## src/rtl/rcn_pkg.sv

```systemverilog
// Shared definitions for the rcn ring to Avalon bridge: slot field positions,
// slot width, FSM state encoding and a slot builder.
package rcn_pkg;

  localparam int RCN_W    = 69;
  localparam int VLD_B    = 68;
  localparam int PEND_B   = 67;
  localparam int WR_B     = 66;
  localparam int ID_LSB   = 60;
  localparam int ID_W     = 6;
  localparam int MASK_LSB = 56;
  localparam int MASK_W   = 4;
  localparam int ADDR_LSB = 34;
  localparam int ADDR_W   = 22;
  localparam int SEQ_LSB  = 32;
  localparam int SEQ_W    = 2;
  localparam int DATA_LSB = 0;
  localparam int DATA_W   = 32;

  localparam logic [7:0]        TMO_LIMIT    = 8'd255;
  localparam logic [DATA_W-1:0] TIMEOUT_DATA = 32'hDEADBEEF;

  typedef enum logic [1:0] {
    ST_IDLE,
    ST_ISSUE,
    ST_RDWAIT,
    ST_RESP
  } state_e;

  function automatic logic [RCN_W-1:0] rcn_slot(
    input logic              vld,
    input logic              pend,
    input logic              wr,
    input logic [ID_W-1:0]   id,
    input logic [MASK_W-1:0] mask,
    input logic [ADDR_W-1:0] addr,
    input logic [SEQ_W-1:0]  seq,
    input logic [DATA_W-1:0] data
  );
    return {vld, pend, wr, id, mask, addr, seq, data};
  endfunction

endpackage

```

## src/rtl/rcn2avalon_if.sv

```systemverilog
// Avalon-MM master bus bundle used by the rcn2avalon bridge.
interface rcn2avalon_if;
  import rcn_pkg::*;

  logic [ADDR_W-1:0] av_address;
  logic              av_read;
  logic              av_write;
  logic [3:0]        av_byteenable;
  logic [DATA_W-1:0] av_writedata;
  logic              av_waitrequest;
  logic [DATA_W-1:0] av_readdata;
  logic              av_readdatavalid;

  modport master (
    output av_address, av_read, av_write, av_byteenable, av_writedata,
    input  av_waitrequest, av_readdata, av_readdatavalid
  );

  modport slave (
    input  av_address, av_read, av_write, av_byteenable, av_writedata,
    output av_waitrequest, av_readdata, av_readdatavalid
  );

endinterface

```

## src/rtl/rcn2avalon_timer.sv

```systemverilog
// Stall watchdog for rcn2avalon: counts while run_i is high, clears otherwise,
// and flags expiry on the limit count. Only built with RCN2AVALON_TIMEOUT_EN.
module rcn2avalon_timer
  import rcn_pkg::*;
(
  input  logic clk_i,
  input  logic rst_ni,
  input  logic run_i,
  output logic expired_o
);

  logic [7:0] cnt_q, cnt_d;

  always_comb begin
    cnt_d = run_i ? cnt_q + 8'd1 : 8'd0;
  end

  always_ff @(posedge clk_i) begin
    if (!rst_ni) cnt_q <= 8'd0;
    else         cnt_q <= cnt_d;
  end

  assign expired_o = run_i && (cnt_q == TMO_LIMIT);

endmodule

```

## src/rtl/rcn2avalon.sv

```systemverilog
// rcn ring node that turns pending requests in its address window into single
// Avalon-MM transactions. Optional stall timeout under RCN2AVALON_TIMEOUT_EN.
module rcn2avalon
  import rcn_pkg::*;
#(
  parameter logic [ADDR_W-1:0] ADDR_MASK = 22'h3F0000,
  parameter logic [ADDR_W-1:0] ADDR_BASE = 22'h000000
) (
  input  logic             av_clk,
  input  logic             av_rst_n,
  input  logic [RCN_W-1:0] rcn_in,
  output logic [RCN_W-1:0] rcn_out,
  rcn2avalon_if.master     av
);

  state_e            state_q, state_d;
  logic [RCN_W-1:0]  rin_q;
  logic [RCN_W-1:0]  rout_q, rout_d;
  logic [ADDR_W-1:0] addr_q, addr_d;
  logic [MASK_W-1:0] be_q, be_d;
  logic [DATA_W-1:0] wdata_q, wdata_d;
  logic              rd_q, rd_d;
  logic              wr_q, wr_d;
  logic              cap_wr_q, cap_wr_d;
  logic [ID_W-1:0]   cap_id_q, cap_id_d;
  logic [SEQ_W-1:0]  cap_seq_q, cap_seq_d;
  logic [DATA_W-1:0] cap_data_q, cap_data_d;

  logic              rin_vld, rin_pend, rin_wr, hit, accept, tmo_expired;
  logic [ID_W-1:0]   rin_id;
  logic [MASK_W-1:0] rin_mask;
  logic [ADDR_W-1:0] rin_addr;
  logic [SEQ_W-1:0]  rin_seq;
  logic [DATA_W-1:0] rin_data;

  assign rin_vld  = rin_q[VLD_B];
  assign rin_pend = rin_q[PEND_B];
  assign rin_wr   = rin_q[WR_B];
  assign rin_id   = rin_q[ID_LSB +: ID_W];
  assign rin_mask = rin_q[MASK_LSB +: MASK_W];
  assign rin_addr = rin_q[ADDR_LSB +: ADDR_W];
  assign rin_seq  = rin_q[SEQ_LSB +: SEQ_W];
  assign rin_data = rin_q[DATA_LSB +: DATA_W];

  // Only pending (request) slots are ever consumed; responses always pass.
  assign hit    = rin_vld && rin_pend && ((rin_addr & ADDR_MASK) == ADDR_BASE);
  assign accept = (rd_q || wr_q) && !av.av_waitrequest;

`ifdef RCN2AVALON_TIMEOUT_EN
  rcn2avalon_timer u_timer (
    .clk_i     (av_clk),
    .rst_ni    (av_rst_n),
    .run_i     ((state_q == ST_ISSUE) || (state_q == ST_RDWAIT)),
    .expired_o (tmo_expired)
  );
`else
  assign tmo_expired = 1'b0;
`endif

  always_comb begin
    state_d    = state_q;
    rout_d     = rin_q;
    addr_d     = addr_q;
    be_d       = be_q;
    wdata_d    = wdata_q;
    rd_d       = rd_q;
    wr_d       = wr_q;
    cap_wr_d   = cap_wr_q;
    cap_id_d   = cap_id_q;
    cap_seq_d  = cap_seq_q;
    cap_data_d = cap_data_q;
    unique case (state_q)
      ST_IDLE: begin
        if (hit) begin
          rout_d     = '0;
          addr_d     = rin_addr;
          be_d       = rin_mask;
          wdata_d    = rin_data;
          rd_d       = !rin_wr;
          wr_d       = rin_wr;
          cap_wr_d   = rin_wr;
          cap_id_d   = rin_id;
          cap_seq_d  = rin_seq;
          cap_data_d = rin_data;
          state_d    = ST_ISSUE;
        end
      end
      ST_ISSUE: begin
        if (accept) begin
          rd_d    = 1'b0;
          wr_d    = 1'b0;
          state_d = cap_wr_q ? ST_RESP : ST_RDWAIT;
        end else if (tmo_expired) begin
          rd_d       = 1'b0;
          wr_d       = 1'b0;
          cap_data_d = TIMEOUT_DATA;
          state_d    = ST_RESP;
        end
      end
      ST_RDWAIT: begin
        if (av.av_readdatavalid) begin
          cap_data_d = av.av_readdata;
          state_d    = ST_RESP;
        end else if (tmo_expired) begin
          cap_data_d = TIMEOUT_DATA;
          state_d    = ST_RESP;
        end
      end
      ST_RESP: begin
        // Wait for an empty ring slot; occupied slots keep flowing meanwhile.
        if (!rin_vld) begin
          rout_d  = rcn_slot(1'b1, 1'b0, cap_wr_q, cap_id_q, be_q, addr_q,
                             cap_seq_q, cap_data_q);
          state_d = ST_IDLE;
        end
      end
      default: state_d = ST_IDLE;
    endcase
  end

  always_ff @(posedge av_clk) begin
    if (!av_rst_n) begin
      state_q <= ST_IDLE;
      rin_q   <= '0;
      rout_q  <= '0;
      addr_q  <= '0;
      be_q    <= '0;
      wdata_q <= '0;
      rd_q    <= 1'b0;
      wr_q    <= 1'b0;
    end else begin
      state_q <= state_d;
      rin_q   <= rcn_in;
      rout_q  <= rout_d;
      addr_q  <= addr_d;
      be_q    <= be_d;
      wdata_q <= wdata_d;
      rd_q    <= rd_d;
      wr_q    <= wr_d;
    end
  end

  always_ff @(posedge av_clk) begin
    cap_wr_q   <= cap_wr_d;
    cap_id_q   <= cap_id_d;
    cap_seq_q  <= cap_seq_d;
    cap_data_q <= cap_data_d;
  end

  assign rcn_out          = rout_q;
  assign av.av_address    = addr_q;
  assign av.av_byteenable = be_q;
  assign av.av_writedata  = wdata_q;
  assign av.av_read       = rd_q;
  assign av.av_write      = wr_q;

endmodule

```

## src/flat_wrapper.sv

```systemverilog
// flat-port wrapper written by rule: the top's interface ports become plain ports
module rcn2avalon_flat import rcn_pkg::*;
#(
  parameter logic [ADDR_W-1:0] ADDR_MASK = 22'h3F0000,
  parameter logic [ADDR_W-1:0] ADDR_BASE = 22'h000000
)
  (av_clk, av_rst_n, rcn_in, rcn_out, av_av_address, av_av_read, av_av_write, av_av_byteenable, av_av_writedata, av_av_waitrequest, av_av_readdata, av_av_readdatavalid);
  rcn2avalon_if av_i ();
  input  logic av_clk;
  input  logic av_rst_n;
  input  logic [RCN_W-1:0] rcn_in;
  output logic [RCN_W-1:0] rcn_out;
  output wire logic [$bits(av_i.av_address)-1:0] av_av_address;
  output wire logic [$bits(av_i.av_read)-1:0] av_av_read;
  output wire logic [$bits(av_i.av_write)-1:0] av_av_write;
  output wire logic [$bits(av_i.av_byteenable)-1:0] av_av_byteenable;
  output wire logic [$bits(av_i.av_writedata)-1:0] av_av_writedata;
  input wire logic [$bits(av_i.av_waitrequest)-1:0] av_av_waitrequest;
  input wire logic [$bits(av_i.av_readdata)-1:0] av_av_readdata;
  input wire logic [$bits(av_i.av_readdatavalid)-1:0] av_av_readdatavalid;
  assign av_av_address = av_i.av_address;
  assign av_av_read = av_i.av_read;
  assign av_av_write = av_i.av_write;
  assign av_av_byteenable = av_i.av_byteenable;
  assign av_av_writedata = av_i.av_writedata;
  assign av_i.av_waitrequest = av_av_waitrequest;
  assign av_i.av_readdata = av_av_readdata;
  assign av_i.av_readdatavalid = av_av_readdatavalid;
  rcn2avalon #(.ADDR_MASK(ADDR_MASK), .ADDR_BASE(ADDR_BASE)) u_core (.av_clk(av_clk), .av_rst_n(av_rst_n), .rcn_in(rcn_in), .rcn_out(rcn_out), .av(av_i));
endmodule
```

## config.mk

```make
export PLATFORM = asap7
export DESIGN_NAME = rcn2avalon_flat
export DESIGN_NICKNAME = d
export VERILOG_FILES = /design/src/rtl/rcn_pkg.sv /design/src/rtl/rcn2avalon_if.sv /design/src/rtl/rcn2avalon_timer.sv /design/src/rtl/rcn2avalon.sv /design/src/flat_wrapper.sv
export SDC_FILE = /design/constraint.sdc
export NUM_CORES = 1
export LEC_CHECK = 0
export ABC_AREA = 1
export BUFFER_PORTS_ARGS = -buffer_cell BUFx4_ASAP7_75t_R
export CELL_PAD_IN_SITES_DETAIL_PLACEMENT = 1
export CELL_PAD_IN_SITES_GLOBAL_PLACEMENT = 1
export CORE_ASPECT_RATIO = 1.1
export CORE_MARGIN = 2
export CORE_UTILIZATION = 45
export CORNER = TC
export CTS_CLUSTER_DIAMETER = 15
export DETAILED_ROUTE_END_ITERATION = 6
export GPL_ROUTABILITY_DRIVEN = 0
export HOLD_SLACK_MARGIN = 15.0
export PLACE_DENSITY = 0.91
export SLEW_MARGIN = 10
export SYNTH_ARGS = -nofsm -noshare
export SYNTH_HDL_FRONTEND = slang
export SYNTH_SLANG_ARGS = --single-unit
```

## constraint.sdc

```tcl
# times in ps, capacitances in fF
create_clock -name av_clk -period 429 [get_ports av_clk]
set_clock_uncertainty 20 [all_clocks]
set_input_delay 85.8 -clock av_clk [delete_from_list [all_inputs] [get_ports av_clk]]
set_output_delay 85.8 -clock av_clk [all_outputs]
set_load 5 [all_outputs]
```

## asap7_excerpts/config.mk

```make
# Some lines of asap7/config.mk
# The design's config.mk overrides what is set with ?=.
export DONT_USE_CELLS          = *x1p*_ASAP7* *xp*_ASAP7*
export DONT_USE_CELLS          += SDF* ICG*
export IO_PLACER_H             ?= M4
export IO_PLACER_V             ?= M5
export MIN_ROUTING_LAYER       ?= M2
export MIN_CLK_ROUTING_LAYER   ?= M4
export MAX_ROUTING_LAYER       ?= M7
```

## asap7_excerpts/tech.lef

```lef
# Some lines of asap7/lef/asap7_tech_1x_201209.lef
LAYER M1
  TYPE ROUTING ;
  DIRECTION VERTICAL ;
  PITCH 0.036 ;
  WIDTH 0.018 ;
END M1
LAYER M2
  TYPE ROUTING ;
  DIRECTION HORIZONTAL ;
  WIDTH 0.018 ;
  PITCH 0.045 0.036 ;
END M2
LAYER M3
  TYPE ROUTING ;
  DIRECTION VERTICAL ;
  PITCH 0.036 ;
  WIDTH 0.018 ;
END M3
LAYER M4
  TYPE ROUTING ;
  DIRECTION HORIZONTAL ;
  PITCH 0.048 ;
  WIDTH 0.024 ;
END M4
LAYER M5
  TYPE ROUTING ;
  DIRECTION VERTICAL ;
  PITCH 0.048 ;
  WIDTH 0.024 ;
END M5
LAYER M6
  TYPE ROUTING ;
  DIRECTION HORIZONTAL ;
  PITCH 0.064 ;
  WIDTH 0.032 ;
END M6
LAYER M7
  TYPE ROUTING ;
  DIRECTION VERTICAL ;
  PITCH 0.064 ;
  WIDTH 0.032 ;
  TYPE ROUTING ;
  DIRECTION VERTICAL ;
END M7
# Some lines of asap7/lef/asap7sc7p5t_28_R_1x_220121a.lef
SITE asap7sc7p5t
  CLASS CORE ;
  SIZE 0.054 BY 0.270 ;
END asap7sc7p5t
```

## asap7_excerpts/setRC.tcl

```tcl
# Some lines of asap7/setRC.tcl
# Resistance in kohm and capacitance in fF, per um of wire. Final timing uses extracted values instead.
set_layer_rc -layer M2 -resistance 4.62311E-02 -capacitance 1.84542E-01
set_layer_rc -layer M3 -resistance 3.63251E-02 -capacitance 1.53955E-01
set_layer_rc -layer M4 -resistance 2.03083E-02 -capacitance 1.89434E-01
set_layer_rc -layer M5 -resistance 1.93005E-02 -capacitance 1.71593E-01
set_layer_rc -layer M6 -resistance 1.18619E-02 -capacitance 1.76146E-01
set_layer_rc -layer M7 -resistance 1.25311E-02 -capacitance 1.47030E-01
set_wire_rc -signal -resistance 3.23151E-02 -capacitance 1.73323E-01
set_wire_rc -clock -resistance 5.13971E-02 -capacitance 1.44549E-01
```

## asap7_excerpts/cells.lib

```liberty
/* An excerpt, not the whole library; the values are those that the flow read. Cells: for some kinds
   of gate, the type with the most total area after synthesis of the first run. Some cells of the
   worst setup path after synthesis of the first run are included. Delay tables are given for some
   arcs of that path, cut to the rows and columns near its slews and loads. Of an arc's conditions,
   only those that set its delay on the path are kept. Units and nominal conditions, the same in
   each file, are given once. Everything else is left out. */
/* asap7/lib/NLDM/asap7sc7p5t_AO_RVT_TT_nldm_211120.lib.gz */
library (asap7sc7p5t_AO_RVT_TT_nldm_211120) {
  delay_model : table_lookup;
  capacitive_load_unit (1,ff);
  leakage_power_unit : "1pW";
  time_unit : "1ps";
  voltage_unit : "1V";
  input_threshold_pct_fall : 50;
  input_threshold_pct_rise : 50;
  nom_temperature : 25;
  nom_voltage : 0.7;
  output_threshold_pct_fall : 50;
  output_threshold_pct_rise : 50;
  slew_lower_threshold_pct_fall : 10;
  slew_lower_threshold_pct_rise : 10;
  slew_upper_threshold_pct_fall : 90;
  slew_upper_threshold_pct_rise : 90;
  operating_conditions (PVT_0P7V_25C) {
    process : 1;
    temperature : 25;
    voltage : 0.7;
  }
  lu_table_template (delay_template_7x7_x1) {
    variable_1 : input_net_transition;
    variable_2 : total_output_net_capacitance;
  }
  cell (AO21x1_ASAP7_75t_R) {
    area : 0.08748;
    leakage_power () {
      value : 121.333;
    }
    pin (Y) {
      direction : output;
      function : "(A1 * A2) + (B)";
      timing () {
        related_pin : "B";
        timing_sense : positive_unate;
        timing_type : combinational;
        when : "(!A1 * A2)";
        cell_fall (delay_template_7x7_x1) {
          index_1 ("20, 40");
          index_2 ("0.72, 1.44, 2.88");
          values ( \
            "24.6174, 27.6486, 32.9208", \
            "28.9417, 32.0751, 37.433" \
          );
        }
      }
    }
    pin (A1) {
      direction : input;
      capacitance : 0.556025;
      rise_capacitance : 0.556025;
      fall_capacitance : 0.547479;
    }
    pin (A2) {
      direction : input;
      capacitance : 0.57002;
      rise_capacitance : 0.57002;
      fall_capacitance : 0.56961;
    }
    pin (B) {
      direction : input;
      capacitance : 0.570737;
      rise_capacitance : 0.56451;
      fall_capacitance : 0.570737;
    }
  }
  cell (AOI21x1_ASAP7_75t_R) {
    area : 0.11664;
    pin (Y) {
      direction : output;
      function : "(!A1 * !B) + (!A2 * !B)";
      timing () {
        related_pin : "B";
        timing_sense : negative_unate;
        timing_type : combinational;
        when : "(A1 * !A2)";
        cell_rise (delay_template_7x7_x1) {
          index_1 ("10, 20, 40");
          index_2 ("0.36, 0.72");
          values ( \
            "10.3047, 11.7541", \
            "13.0771, 14.8806", \
            "16.8376, 19.17" \
          );
        }
      }
    }
    pin (A1) {
      direction : input;
      capacitance : 1.11252;
      rise_capacitance : 1.09883;
      fall_capacitance : 1.11252;
    }
    pin (A2) {
      direction : input;
      capacitance : 0.963289;
      rise_capacitance : 0.963289;
      fall_capacitance : 0.962465;
    }
    pin (B) {
      direction : input;
      capacitance : 1.13437;
      rise_capacitance : 1.13437;
      fall_capacitance : 1.1324;
    }
  }
}
/* asap7/lib/NLDM/asap7sc7p5t_INVBUF_RVT_TT_nldm_220122.lib.gz */
library (asap7sc7p5t_INVBUF_RVT_TT_nldm_211120) {
  lu_table_template (delay_template_7x7_x1) {
    variable_1 : input_net_transition;
    variable_2 : total_output_net_capacitance;
  }
  cell (BUFx2_ASAP7_75t_R) {
    area : 0.0729;
    pin (Y) {
      direction : output;
      function : "A";
      timing () {
        related_pin : "A";
        timing_sense : positive_unate;
        timing_type : combinational;
        cell_rise (delay_template_7x7_x1) {
          index_1 ("5, 10");
          index_2 ("2.88, 5.76, 11.52, 23.04");
          values ( \
            "20.4947, 26.5415, 38.1179, 60.9729", \
            "22.2233, 28.3809, 39.8884, 62.7182" \
          );
        }
        cell_fall (delay_template_7x7_x1) {
          index_1 ("20, 40, 80");
          index_2 ("1.44, 2.88, 5.76, 11.52");
          values ( \
            "23.8343, 26.8191, 32.0155, 41.7962", \
            "30.2713, 33.4216, 38.7057, 48.4234", \
            "39.1506, 42.5447, 48.1008, 57.9234" \
          );
        }
      }
    }
    pin (A) {
      direction : input;
      capacitance : 0.534279;
      rise_capacitance : 0.534279;
      fall_capacitance : 0.53423;
    }
  }
  cell (INVx1_ASAP7_75t_R) {
    area : 0.04374;
    leakage_power () {
      value : 51.1588;
    }
    pin (Y) {
      direction : output;
      function : "!A";
      timing () {
        related_pin : "A";
        timing_sense : negative_unate;
        timing_type : combinational;
        cell_fall (delay_template_7x7_x1) {
          index_1 ("20, 40");
          index_2 ("2.88, 5.76");
          values ( \
            "18.4017, 27.697", \
            "24.5832, 35.049" \
          );
        }
      }
    }
    pin (A) {
      direction : input;
      capacitance : 0.619928;
      rise_capacitance : 0.619928;
      fall_capacitance : 0.619647;
    }
  }
}
/* asap7/lib/NLDM/asap7sc7p5t_OA_RVT_TT_nldm_211120.lib.gz */
library (asap7sc7p5t_OA_RVT_TT_nldm_211120) {
  cell (OAI21x1_ASAP7_75t_R) {
    area : 0.11664;
    leakage_power () {
      value : 140.085;
    }
    pin (Y) {
      direction : output;
      function : "(!A1 * !A2) + (!B)";
    }
    pin (A1) {
      direction : input;
      capacitance : 1.1124;
      rise_capacitance : 1.1124;
      fall_capacitance : 1.09705;
    }
    pin (A2) {
      direction : input;
      capacitance : 0.952497;
      rise_capacitance : 0.952497;
      fall_capacitance : 0.952422;
    }
    pin (B) {
      direction : input;
      capacitance : 1.25069;
      rise_capacitance : 1.24855;
      fall_capacitance : 1.25069;
    }
  }
}
/* asap7/lib/NLDM/asap7sc7p5t_SEQ_RVT_TT_nldm_220123.lib */
library (asap7sc7p5t_SEQ_RVT_TT_nldm_220123) {
  cell (DFFHQNx1_ASAP7_75t_R) {
    area : 0.2916;
    leakage_power () {
      value : 229.737;
    }
    pin (QN) {
      direction : output;
      function : "IQN";
    }
    pin (CLK) {
      direction : input;
      capacitance : 0.474736;
      rise_capacitance : 0.474467;
      fall_capacitance : 0.474736;
    }
    pin (D) {
      direction : input;
      capacitance : 0.558822;
      rise_capacitance : 0.558822;
      fall_capacitance : 0.555706;
    }
    ff (IQN,IQNN) {
      clocked_on : "CLK";
      next_state : "!D";
    }
  }
}
```

The excerpt's cells in the synthesized netlist of the first run

Instances and area:

| cell             | count | total area (sq um) |
|---|---|---|
| DFFHQNx1         | 241   | 70.276 |
| OAI21x1          | 112   | 13.064 |
| AO21x1           | 93    | 8.136 |
| INVx1            | 177   | 7.742 |
| BUFx2            | 63    | 4.593 |
| AOI21x1          | 17    | 1.983 |
| other types (14) | 376   | 35.983 |
| all cells        | 1079  | 141.776 |

Slew, load and delay along the worst setup path after synthesis of the first run

No wires, ideal clock.

Path kind: input -> register
Arrival at the input port: 85.8 ps

Arc by arc:

| cell    | timing arc | transitions  | input slew (ps) | load (fF) | cell delay (ps) |
|---|---|---|---|---|---|
| BUFx2   | A to Y     | rise to rise | 0.0             | 6.14      | 25.5 |
| INVx1   | A to Y     | rise to fall | 30.5            | 5.34      | 30.1 |
| BUFx2   | A to Y     | fall to fall | 40.4            | 5.50      | 38.3 |
| BUFx2   | A to Y     | fall to fall | 23.4            | 10.03     | 40.4 |
| AO21x1  | B to Y     | fall to fall | 37.7            | 1.13      | 30.2 |
| AOI21x1 | B to Y     | fall to rise | 13.1            | 0.56      | 12.0 |

Arrival: 262.4 ps
Required time: 388.1 ps
Setup slack: 125.7 ps

==> results of run 1 <==
[cell families (layout without fill, tap and decap cells)]
family	count (synthesis)	count (layout)	synth area share [%]
buffers and inverters	252	626	9.75
DFF	241	241	49.6
and+or+nand+nor	360	360	24.0
AOI/OAI and AO/OA	226	226	16.7
[registers in the layout (all words and copies together) (netlist names)]
| name | flops |
|---|---|
| u_core.cap_wr_q | 1 |
| u_core.cap_seq_q | 2 |
| u_core.cap_data_q | 32 |
| u_core.av.av_byteenable | 4 |
| u_core.av.av_write | 1 |
| u_core.av.av_writedata | 32 |
| u_core.av.av_read | 1 |
| u_core.state_q | 2 |
| u_core.av.av_address | 22 |
| u_core.cap_id_q | 6 |
| u_core.rcn_out | 69 |
| u_core.rin_q | 69 |
[power by group]
group	internal [mW]	switching [mW]
logic	0.225	0.404
registers	0.802	0.0457
clock network	0.265	0.226
total	1.29	0.676
[worst paths after layout]
path | end | slack, ps | cells past startpoint
max reg2reg | u_core.cap_data_q[13] | 58 | 9
min | u_core.cap_data_q[11] | 20 | 4
min reg2reg | u_core.rcn_out[41] | 28 | 1
max | u_core.cap_data_q[13] | 58 | 9
[metrics by stage]
stage | util (%) | hold WS [ps]
4_1_cts | 58.8 | 17.3
3_5_place_dp | 53.5 | 31.1
6_report | 59.1 | 20.1
2_1_floorplan | - | 29.8
5_1_grt | 59.1 | 15.3
3_3_place_gp | 53.5 | 30.4
[synth_stat cells]
cell,instances,area (sq um)
AND2x2,73,6.39
NAND3x1,32,5.13
INVx1,177,7.74
BUFx2,63,4.59
NOR2x1,88,7.70
OAI21x1,112,13.1
AND3x1,54,4.72
DFFHQNx1,241,70.3
NAND2x2,1,0.146
OA21x2,2,0.204
AO21x1,93,8.14
OA211x2,1,0.117
BUFx6f,8,1.17
NAND2x1,47,4.11
AOI21x1,17,1.98
OR3x1,63,5.51
NOR2x2,2,0.292
INVx2,1,0.0583
AOI211x1,1,0.175
BUFx3,3,0.262
[worst max-delay path: stages, from the launching register on]
cell      delay [ps]
DFFHQNx1          66
INVx1             18
NOR2x1            14
NAND2x1           18
NOR2x1            27
BUFx3             45
OAI21x1           28
BUFx3             53
OAI21x1           22
NAND2x1           20
[per-layer routing]
| metal | vias up | track usage [%] |
|---|---|---|
| M1 | 4095 | - |
| M2 | 5540 | 18.5 |
| M3 | 526 | 21.4 |
| M4 | 175 | 3.96 |
| M5 | 0 | 3.82 |
| M6 | 0 | 0 |
| M7 | - | 0 |
[layout make-up]
| type | instances | area (sq um) |
|---|---|---|
| Sequential cell | 241 | 70.3 |
| Fill cell | 2200 | 126 |
| Timing Repair Buffer | 405 | 36.9 |
| Inverter | 178 | 7.86 |
| Multi-Input combinational cell | 586 | 57.7 |
| Clock buffer | 43 | 6.23 |
| Tap cell | 136 | 3.97 |
[placed cells by master (no fill, tap or decap), types with 2 or more instances in the layout]
| cell | instances |
|---|---|
| OAI21x1 | 112 |
| OR3x1 | 63 |
| BUFx8 | 26 |
| NAND3x1 | 32 |
| AND3x1 | 54 |
| NOR2x1 | 88 |
| INVx2 | 3 |
| AO21x1 | 93 |
| BUFx4 | 236 |
| BUFx6f | 5 |
| NAND2x1 | 47 |
| AOI21x1 | 17 |
| DFFHQNx1 | 240 |
| BUFx4f | 5 |
| BUFx2 | 162 |
| OA21x2 | 2 |
| NOR2x2 | 2 |
| AND2x2 | 73 |
| BUFx3 | 13 |
| INVx1 | 174 |
==> impl.org, run 1 <==
** Run status
- The flow ran to the end, and the final reports show no timing, DRC or antenna violations.

** Detailed routing
- The final layout contains routed wiring with a total length of 3930 um.
- The detailed router used layers up to and including M5.
- After detailed routing, the M4 layer carries 402 um of wire.
- The detail route stage leaves a number of antenna-violating nets equal to 0.
- The first detailed-routing pass took 4 iterations.
- Number of vias after detailed routing :: 10300
- After detailed routing, the average wire length per cell comes to 2.47 um.
- M2 layer wirelength in the final routing :: 1290 um
- Dividing the detail-routed via count by the number of cells gives 6.50.
- Summed over all nets, wire length on M3 after detailed routing comes to 1980 um.
- The first routing iteration left 160 violations.
- Drt drc :: 0

** Clock network
- CTS buffer count :: 28
- Number of setup buffers added after CTS :: 0
- Clock-pin slew was measured on the worst setup and hold paths at 18 ps.
- Clock insertion delay at the later pin of the skew report :: 100 ps
- Hold_buf cts :: 141
- Clock root buffer master :: BUFx4
- CTS Buffer Depth :: 3
- In this run the number of H-tree levels came out at 1.
- TritonCTS built the clock tree.
- Counting every sink on the clock net gives 241.
- Post-CTS repair changed the size of 0 cells.

** Finish
- From synthesis to final layout, the design area changed by 29.0%.
- Once layout is complete, the cells apart from fillers number 1589.
- For this run, the post-layout net count is 1545.
- Fraction of layout instances using a drive strength above 1 :: 36.6%
- Diodes inserted :: 0
- The finished cells cover 183 sq um.

** Setup path
- Data required time of the worst path :: 492 ps
- Type of origin of the critical path :: register
- Setup crit end kind :: register
- In this run the critical register-to-register path is launched from u_core.rin_q[50].
- Crit. Startpoint :: u_core.rin_q[50]
- Critical setup path kind :: register to register
- Along the worst path, the maximum fanout reaches 29.
- For the worst setup path, the data arrival time is 434 ps.

** Timing
- Final setup violation count :: 0
- Tcrit/Tclk final :: 86.4%
- Min cycle time layout :: 371 ps
- Post-layout worst setup margin :: 58.2 ps
- Setup repair after global routing left no endpoint under its margin.
- Headroom to the max-slew limit :: 28.1%
- Setup TNS :: 0 ps
- Static timing analysis puts the maximum clock frequency at 2700 MHz.
- Tightest Pin Transition :: 230 ps
- The max-slew violation total from the final report was 0.
- The number of endpoints with negative hold slack in the final report was 0.

** Synthesis
- Summing every instance area after synthesis gives 142 sq um.
- Fraction of the yosys area taken by sequential cells :: 49.6%
- Mean instance size in the synthesized netlist :: 0.131 sq um
- Gate count of the mapped netlist :: 1079
- Flops & latches, synth :: 241
- Number of distinct library cells after synthesis :: 20
- Syn nets :: 1184
- Count of synthesis-stage warnings from yosys :: 1

** Global route
- Global routing finished with a remaining overflow of 0.
- Entering global routing, the biggest net connects 69 pins.
- Global routing consumed, over all layers together, 9.82% of the routing resources.
- The first global-routing pass estimated 5900 um of wire.
- Via count of the first global-routing pass :: 10400

** Pwr
- In this run the static leakage power is 176 nW.
- VDD sags by at most 3710 uV.
- Total design power :: 1.97 mW
- Dividing total power by cell area gives a power density of 10800 nW/um^2.

** Min path
- Worst min-delay path startpoint :: av_av_readdata[11]
- The path class of the tightest hold or removal check is input port to register.

** Floorplan
- Rows :: 68
- For this configuration, the core starts out at a cell density of 45.8%.
- Die width :: 20.9 um
- The floorplan step defined a die boundary enclosing 473 sq um.
- Vertical die dimension :: 22.6 um
- Area of the placeable core :: 309 sq um
- I/O pins :: 234

** Placement
- Area post-placement :: 165 sq um
- Buffers added on ports :: 233
- Worst setup timing slack at the placement stage :: 76.5 ps
- Once placement completed, the tool counted placed cells totaling 1392.
- Detailed placement ended at an HPWL of 2520 um.

** Flow run
- Number of maximum-capacitance constraint violations :: 0
(Power assumes the default switching activity.)
==> inputs of run 2 (changes only) <==
--- a/config.mk
+++ b/config.mk
@@ -18,2 +18,3 @@
 export GPL_ROUTABILITY_DRIVEN = 0
+export GPL_TIMING_DRIVEN = 0
 export HOLD_SLACK_MARGIN = 15.0
==> constraint.sdc (replaced) <==
# times in ps, capacitances in fF
create_clock -name av_clk -period 429 [get_ports av_clk]
set_clock_uncertainty 20 [all_clocks]
set_input_delay 64.35 -clock av_clk [delete_from_list [all_inputs] [get_ports av_clk]]
set_output_delay 64.35 -clock av_clk [all_outputs]
set_load 5 [all_outputs]
==> run 2 against run 1 <==
Compared with the run above: clock power grew 14%; sequential power hardly changed; cell count up 12%; total power is 8.5% higher; utilization up 4.7 points; critical endpoint is now u_core.rcn_out[25]; routed wire length rose by 30%; cell area rose by 8.0%; die area unchanged.
==> impl.org, run 2 (synthesis gave the netlist of run 1 again) <==
** Setup path
- Cells along the critical path :: AND2x2, NAND2x1, NOR2x1, NOR2x2, OAI21x1, BUFx6f, OAI21x1
- In this run the worst setup path begins at u_core.rin_q[55].
- The data required time of the critical path came to 499 ps (+7 ps).
- Dominant delay contributor by cell family on the critical path :: simple AND/OR/NAND/NOR gates
- Arrival time at the worst endpoint :: 428 ps (-5 ps)
- Slowest CP cell :: OAI21x1
- Logic depth of the worst register-to-register path :: 7 (-2)
- The count of cell instances traversed by the critical path came to 7 (-2).
- The reg-to-reg setup timing slack is 71 ps (+13 ps).
- The combined buffer and inverter count along the critical path was 1 (-2).
- Setup crit end kind :: register
- Maximum cell stage delay along the critical path :: 70 ps (+4 ps)
- Type of origin of the critical path :: register
- Dominant cell type by count on the critical path :: OAI21x1
- The highest net fanout along the worst path is 10 (-66%).
- The most critical setup path has its endpoint at u_core.rcn_out[25].
- The endpoint identified for the worst register-to-register timing path is u_core.rcn_out[25].
- RR Startpoint :: u_core.rin_q[55]
- Critical setup path kind :: register to register

** Timing
- The highest clock rate was 2790 MHz (+3.5%).
- The max-slew violation total from the final report came to 0 (unchanged).
- The number of endpoints with negative hold slack in the final report is 0 (unchanged).
- Final setup violation count :: 0 (unchanged)
- Setup TNS :: 0 ps (unchanged)
- Setup repair after global routing left no endpoint under its margin.
- Min cycle time layout :: 358 ps (-12.5 ps)
- Headroom to the max-slew limit :: 58.7% (+31 points)
- The slew of the pin with the lowest slew margin came to 132 ps (-97.8 ps).
- The final period utilization was 83.5% (-2.9 points).

** Flow run
- The max-capacitance violation count came to 0 (unchanged).

** Floorplan
- Area of the placeable core :: 309 sq um (unchanged)
- I/O pins :: 234 (unchanged)
- Vertical die dimension :: 22.6 um (unchanged)
- Die width :: 20.9 um (unchanged)
- Die outline area :: 473 sq um (unchanged)
- The starting density of the core is 45.8% (unchanged).
- Rows :: 68 (unchanged)

** Finish
- The library cell used most frequently in the layout, excluding fill and tap cells, is BUFx2.
- The fraction of layout instances using a drive strength above 1 was 43.7% (+7.1 points).
- The final net count was 1730 (+12%).
- The number of diodes added for antenna fixing came to 0 (unchanged).
- Commonest non-fill, non-tap cells in the layout :: 356 x BUFx2, 241 x DFFHQNx1, 235 x BUFx4
- Area added between synthesis and finish :: 39.3%

** Detailed routing
- The overall via count from detail_route is 12000 (+16%).
- Drt drc :: 0 (unchanged)
- The vias per cell came to 6.72 (+3.3%).
- The post-detailed-routing wire length came to 5100 um (+30%).
- The number of violations reported at the end of detailed-routing iteration 0 is 269 (+68%).
- Antenna-violating nets left :: 0 (unchanged)
- Number of optimization iterations in the first detailed-route pass :: 4 (unchanged)
- Mean routed wirelength per cell :: 2.86 um (+16%)

** Clock network
- The TritonCTS sink count is 241 (unchanged).
- CTS Buffer Depth :: 3 (unchanged)
- The root buffer cell chosen for the clock tree is BUFx4.
- Clock tree from TritonCTS :: built
- CTS buffer count :: 28 (unchanged)
- The maximum level of the CTS H-tree came to 1 (unchanged).
- The clock latency reported for the late side of the worst-skew pair was 105 ps (+5 ps).
- The clock slew at the register clock pins of the worst setup and hold paths is 17 ps (about the same).
- Number of setup buffers added after CTS :: 0 (unchanged)

** Run status
- Outcome :: finished, final reports clean

** Pwr
- Total design power :: 2.13 mW (+8.5%)
- The static leakage came to 192 nW (+9.3%).
- Pwr per Cell Area :: 10800 nW/um^2 (+0.47%)
- The largest voltage drop on the vdd net came to 3850 uV (+3.6%).

** Placement
- Placed wire-length estimate :: 2950 um (+17%)
- Buffers added on ports :: 232 (-0.43%)

** Global route
- The total overflow reported by the global router was 0 (unchanged).
- Global-route wire length before repair :: 7210 um (+22%)
- The largest net degree at the start of global routing is 15 (-78%).
- GRT Total Usage :: 12.3% (+2.5 points)
- The via count of the first global-routing pass came to 11800 (+13%).

** Min path
- Hold/Removal Path Class :: input port to register
## run 2: cell types whose count changed in the layout (fill, tap and decap cells not counted), sizes merged
| cell | previous run | this run |
|---|---|---|
| BUF | 448 | 639 |
## run 2: final cells by class
type	count	area, sq um
Tap cell	136	3.97
Clock buffer	49	7.32
Sequential cell	241	70.3
Fill cell	2324	112
Multi-Input combinational cell	586	57.7
Inverter	178	7.80
Timing Repair Buffer	516	44.4
Buffer	74	6.02
## run 2: metal layers
layer / up-vias / GRT usage (%) / wire length [um]
M6: 0 / 0 / 0
M7: - / 0 / 0
M1: 4471 / - / -
M3: 789 / 29.0 / 2770
M4: 212 / 4.03 / 498
M5: 0 / 3.39 / 244
M2: 6494 / 22.7 / 1590
## run 2: how the worst min path moves through the flow
stage | startpoint | to | slack, ps | cells after the start
final | rcn_in[51] | u_core.rin_q[51] | 17 | 5
after global routing | rcn_in[51] | u_core.rin_q[51] | 14 | 5
after CTS | av_av_readdata[7] | u_core.cap_data_q[7] | 15 | 5
after detailed placement | u_core.rin_q[56] | u_core.rcn_out[56] | 31 | 1
after global placement | u_core.rin_q[43] | u_core.rcn_out[43] | 31 | 1
after floorplan | u_core.rin_q[34] | u_core.rcn_out[34] | 30 | 1
## run 2: worst reg2reg max path, stage by stage (launching register included)
cell and delay, ps:
DFFHQNx1 67, AND2x2 31, NAND2x1 12, NOR2x1 39, NOR2x2 40, OAI21x1 71
BUFx6f 47, OAI21x1 18
## run 2: per-stage QoR
step | setup slack (ps) | cells | utilization, % | hold slack, ps | area (sq um)
final | 70.7 | 1780 | 63.8 | 17.2 | 197
after global routing | 63.9 | 1780 | 63.8 | 13.5 | 197
after CTS | 83.9 | 1757 | 63.3 | 15.2 | 196
after detailed placement | 86.6 | 1447 | 54.8 | 30.9 | 169
after global placement | 86.9 | 1447 | 54.8 | 30.9 | 169
after floorplan | 135 | 1079 | - | 29.8 | 142
## run 2: power breakdown
| group | internal, mW | switching, mW |
|---|---|---|
| clock | 0.315 | 0.245 |
| combinational | 0.274 | 0.453 |
| sequential | 0.801 | 0.0474 |
## run 2: repair_timing
action	CTS	global route
hold buffers	261	23
gates resized for setup	0	0
hold endpoints to repair	104	23
==> inputs of run 3 (changes only) <==
CORE_UTILIZATION = 43   (was 45)
PLACE_DENSITY = 0.88   (was 0.91)
clock period = 330 ps   (was 429 ps; I/O delays follow)
==> run 3 against run 2 <==
Compared with the run above: register-to-register slack worse by 68 ps; sequential power is 30% higher; first-iteration DRC count down 38%; routed wire length increased by 3.0%; critical path depth stayed put; cell count is 5.8% higher; sequential share of layout area fell by 1.4 points; clock power rose by 31%; fmax up 9.4%; non-clock buffer count up 101.
==> impl.org, run 3 (synthesis gave the netlist of run 1 again) <==
** Global route
- The via count of the first global-routing pass came to 12000 (+2.4%).
- The total overflow reported by the global router came to 0 (unchanged).
- GRT Total Usage :: 11.2% (-1.1 points)
- Global-route wire length before repair :: 6930 um (-3.9%)
- The largest net degree at the start of global routing was 15 (unchanged).

** Floorplan
- Die outline area :: 491 sq um (+3.8%)
- Rows :: 69 (+1.5%)
- Die width :: 21.3 um (+1.9%)
- The starting density of the core was 44.2% (-1.7 points).
- The area of the core region came to 321 sq um (+3.7%).
- The y dimension of the die was 23.0 um (+1.9%).
- The number of placed I/O pins is 234 (unchanged).

** Detailed routing
- The overall via count from detail_route is 12400 (+3.7%).
- M2 layer wirelength in the final routing :: 1690 um (+6.4%)
- The wire length on M4 is 449 um (-9.8%).
- The number of violations reported at the end of detailed-routing iteration 0 was 166 (-38%).
- Number of optimization iterations in the first detailed-route pass :: 4 (unchanged)
- The number of routed nets with antenna violations came to 0 (unchanged).
- The final routed wire length divided by cell count was 2.79 um (-2.7%).
- Drt drc :: 0 (unchanged)
- The length of routed M3 wiring was 2880 um (+4.0%).
- Final routed wirelength across all metal layers :: 5250 um (+3.0%)
- DR top layer :: M5
- The vias per cell came to 6.59 (-2.0%).

** Timing
- Tcrit/Tclk final :: 99.3% (+16 points)
- Headroom to the max-slew limit :: 68.1% (+9.4 points)
- The number of endpoints with negative hold slack in the final report is 0 (unchanged).
- Tightest Pin Transition :: 102 ps (-30.1 ps)
- The highest clock rate is 3050 MHz (+9.4%).
- Number of max-slew violations in the final report :: 0 (unchanged)
- Min cycle time layout :: 328 ps (-30.8 ps)
- Final setup violation count :: 0 (unchanged)

** Setup path
- The highest net fanout along the worst path is 10 (unchanged).
- Slowest CP cell :: DFFHQNx2
- Arrival time at the worst endpoint :: 393 ps (-35 ps)
- In this design, the critical path's most frequently occurring cell is BUFx2.
- Walking the worst path, the cells encountered are NAND2x2, BUFx2, BUFx2, AO21x1, BUFx2, NAND3x1, NAND2x1.
- Setup crit end kind :: register
- Type of origin of the critical path :: register
- Maximum cell stage delay along the critical path :: 79 ps (+9 ps)
- Critical setup path kind :: register to register
- The critical path starts at u_core.state_q[1].
- Data required time of the worst path :: 396 ps (-103 ps)
- The startpoint identified for the worst register-to-register timing path is u_core.state_q[1].

** Finish
- Fraction of layout instances using a drive strength above 1 :: 47.3% (+3.6 points)
- The final net count is 1831 (+5.8%).
- The cell area after layout came to 205 sq um (+4.0%).
- The post-layout utilization of the core came to 64.0% (+0.14 points).
- The number of diodes added for antenna fixing is 0 (unchanged).
- Area added between synthesis and finish :: 44.8%
- Final Instance Count excl. Fillers :: 1884 (+5.8%)
- Commonest non-fill, non-tap cells in the layout :: 450 x BUFx2, 240 x DFFHQNx1, 235 x BUFx4
- Most common cell after layout, fill and taps aside :: BUFx2

** Clock network
- Clock root buffer master :: BUFx4
- The maximum level of the CTS H-tree was 1 (unchanged).
- The number of clock buffers inserted by TritonCTS came to 28 (unchanged).
- The clock slew at the register clock pins of the worst setup and hold paths was 17 ps (about the same).
- CTS Buffer Depth :: 3 (unchanged)
- The clock latency reported for the late side of the worst-skew pair came to 105 ps (about the same).
- The TritonCTS sink count came to 241 (unchanged).
- Clock tree from TritonCTS :: built

** Placement
- The number of buffers added on ports came to 232 (unchanged).
- Number of instances in the placed design :: 1449 (+0.14%)
- The detailed-placement wirelength estimate was 2940 um (-0.50%).
- Area post-placement :: 169 sq um (about the same)

** Pwr
- The total power is 2.85 mW (+34%).
- The power per cell area was 13900 nW/um^2 (+29%).
- The clock share of power was 25.8% (-0.4 points).
- The sequential fraction of design power is 38.7% (-1.0 points).
- Worst IR drop on VDD :: 4520 uV (+18%)
- Switching share of power :: 35.0% (about the same)
- The net load switching power came to 997 uW (+34%).
- Gate power share :: 35.5% (+1.5 points)
- P_leak :: 200 nW (+4.2%)
- The internal power consumption came to 1.86 mW (+34%).

** Run status
- Outcome :: finished, final reports clean

** Min path
- In this run the worst hold path is classified as input port to register.
- The startpoint identified for the worst hold timing path is av_av_waitrequest.

** Flow run
- Number of maximum-capacitance constraint violations :: 0 (unchanged)
## run 3: power by group through the flow
| stage | combinational (mW) | sequential, mW | clock (mW) |
|---|---|---|---|
| 2_1_floorplan | 0.669 | 1.12 | 0 |
| 3_3_place_gp | 0.850 | 1.12 | 0 |
| 3_5_place_dp | 0.860 | 1.13 | 0 |
| 4_1_cts | 0.956 | 1.10 | 0.718 |
| 5_1_grt | 1.05 | 1.11 | 0.761 |
| 6_report | 1.01 | 1.10 | 0.736 |
## run 3: worst paths after layout
path                                        endpoint  slack (ps)  cells after the start
worst max-delay path            u_core.cap_data_q[8]           2                      7
worst min-delay path               u_core.state_q[1]          19                      8
worst max register to register  u_core.cap_data_q[8]           2                      7
worst min register to register    u_core.rcn_out[38]          27                      1
## run 3: worst max-delay path, delay by kind of cell (launching register included)
family | cells | cell delay [ps]
AND/OR/NAND/NOR | 3 | 62
flip-flops | 1 | 79
buffers and inverters | 3 | 115
AO/OA/AOI/OAI | 1 | 29
## run 3: cell type report
class	instances	area (sq um)
Tap cell	138	4.02
Timing Repair Buffer	617	51.9
Clock buffer	50	7.35
Sequential cell	241	70.3
Inverter	178	7.83
Buffer	74	6.07
Multi-Input combinational cell	586	57.8
Fill cell	2473	116
## run 3: stage by stage
stage                     hold slack (ps)  worst slack, ps  TNS [ps]
after global placement               30.7            -5.66      -101
after floorplan                      29.8             36.4         0
after detailed placement             31.5            -9.26      -196
final                                19.4             2.46         0
after global routing                 12.8            -1.19     -3.58
after CTS                          -0.152            0.661         0
## run 3: routing by layer
metal,GRT usage [%],vias to the layer above
M7,0,-
M6,0,0
M5,3.32,0
M4,3.43,184
M3,26.0,712
M2,21.3,6843
M1,-,4674
## run 3: timing repair
action,in CTS,in global routing
pin swaps,1,1
endpoints found under the setup margin,84,137
hold buffers,301,78
setup buffers,2,4
gates resized for setup,1,7
hold endpoints to repair,118,76
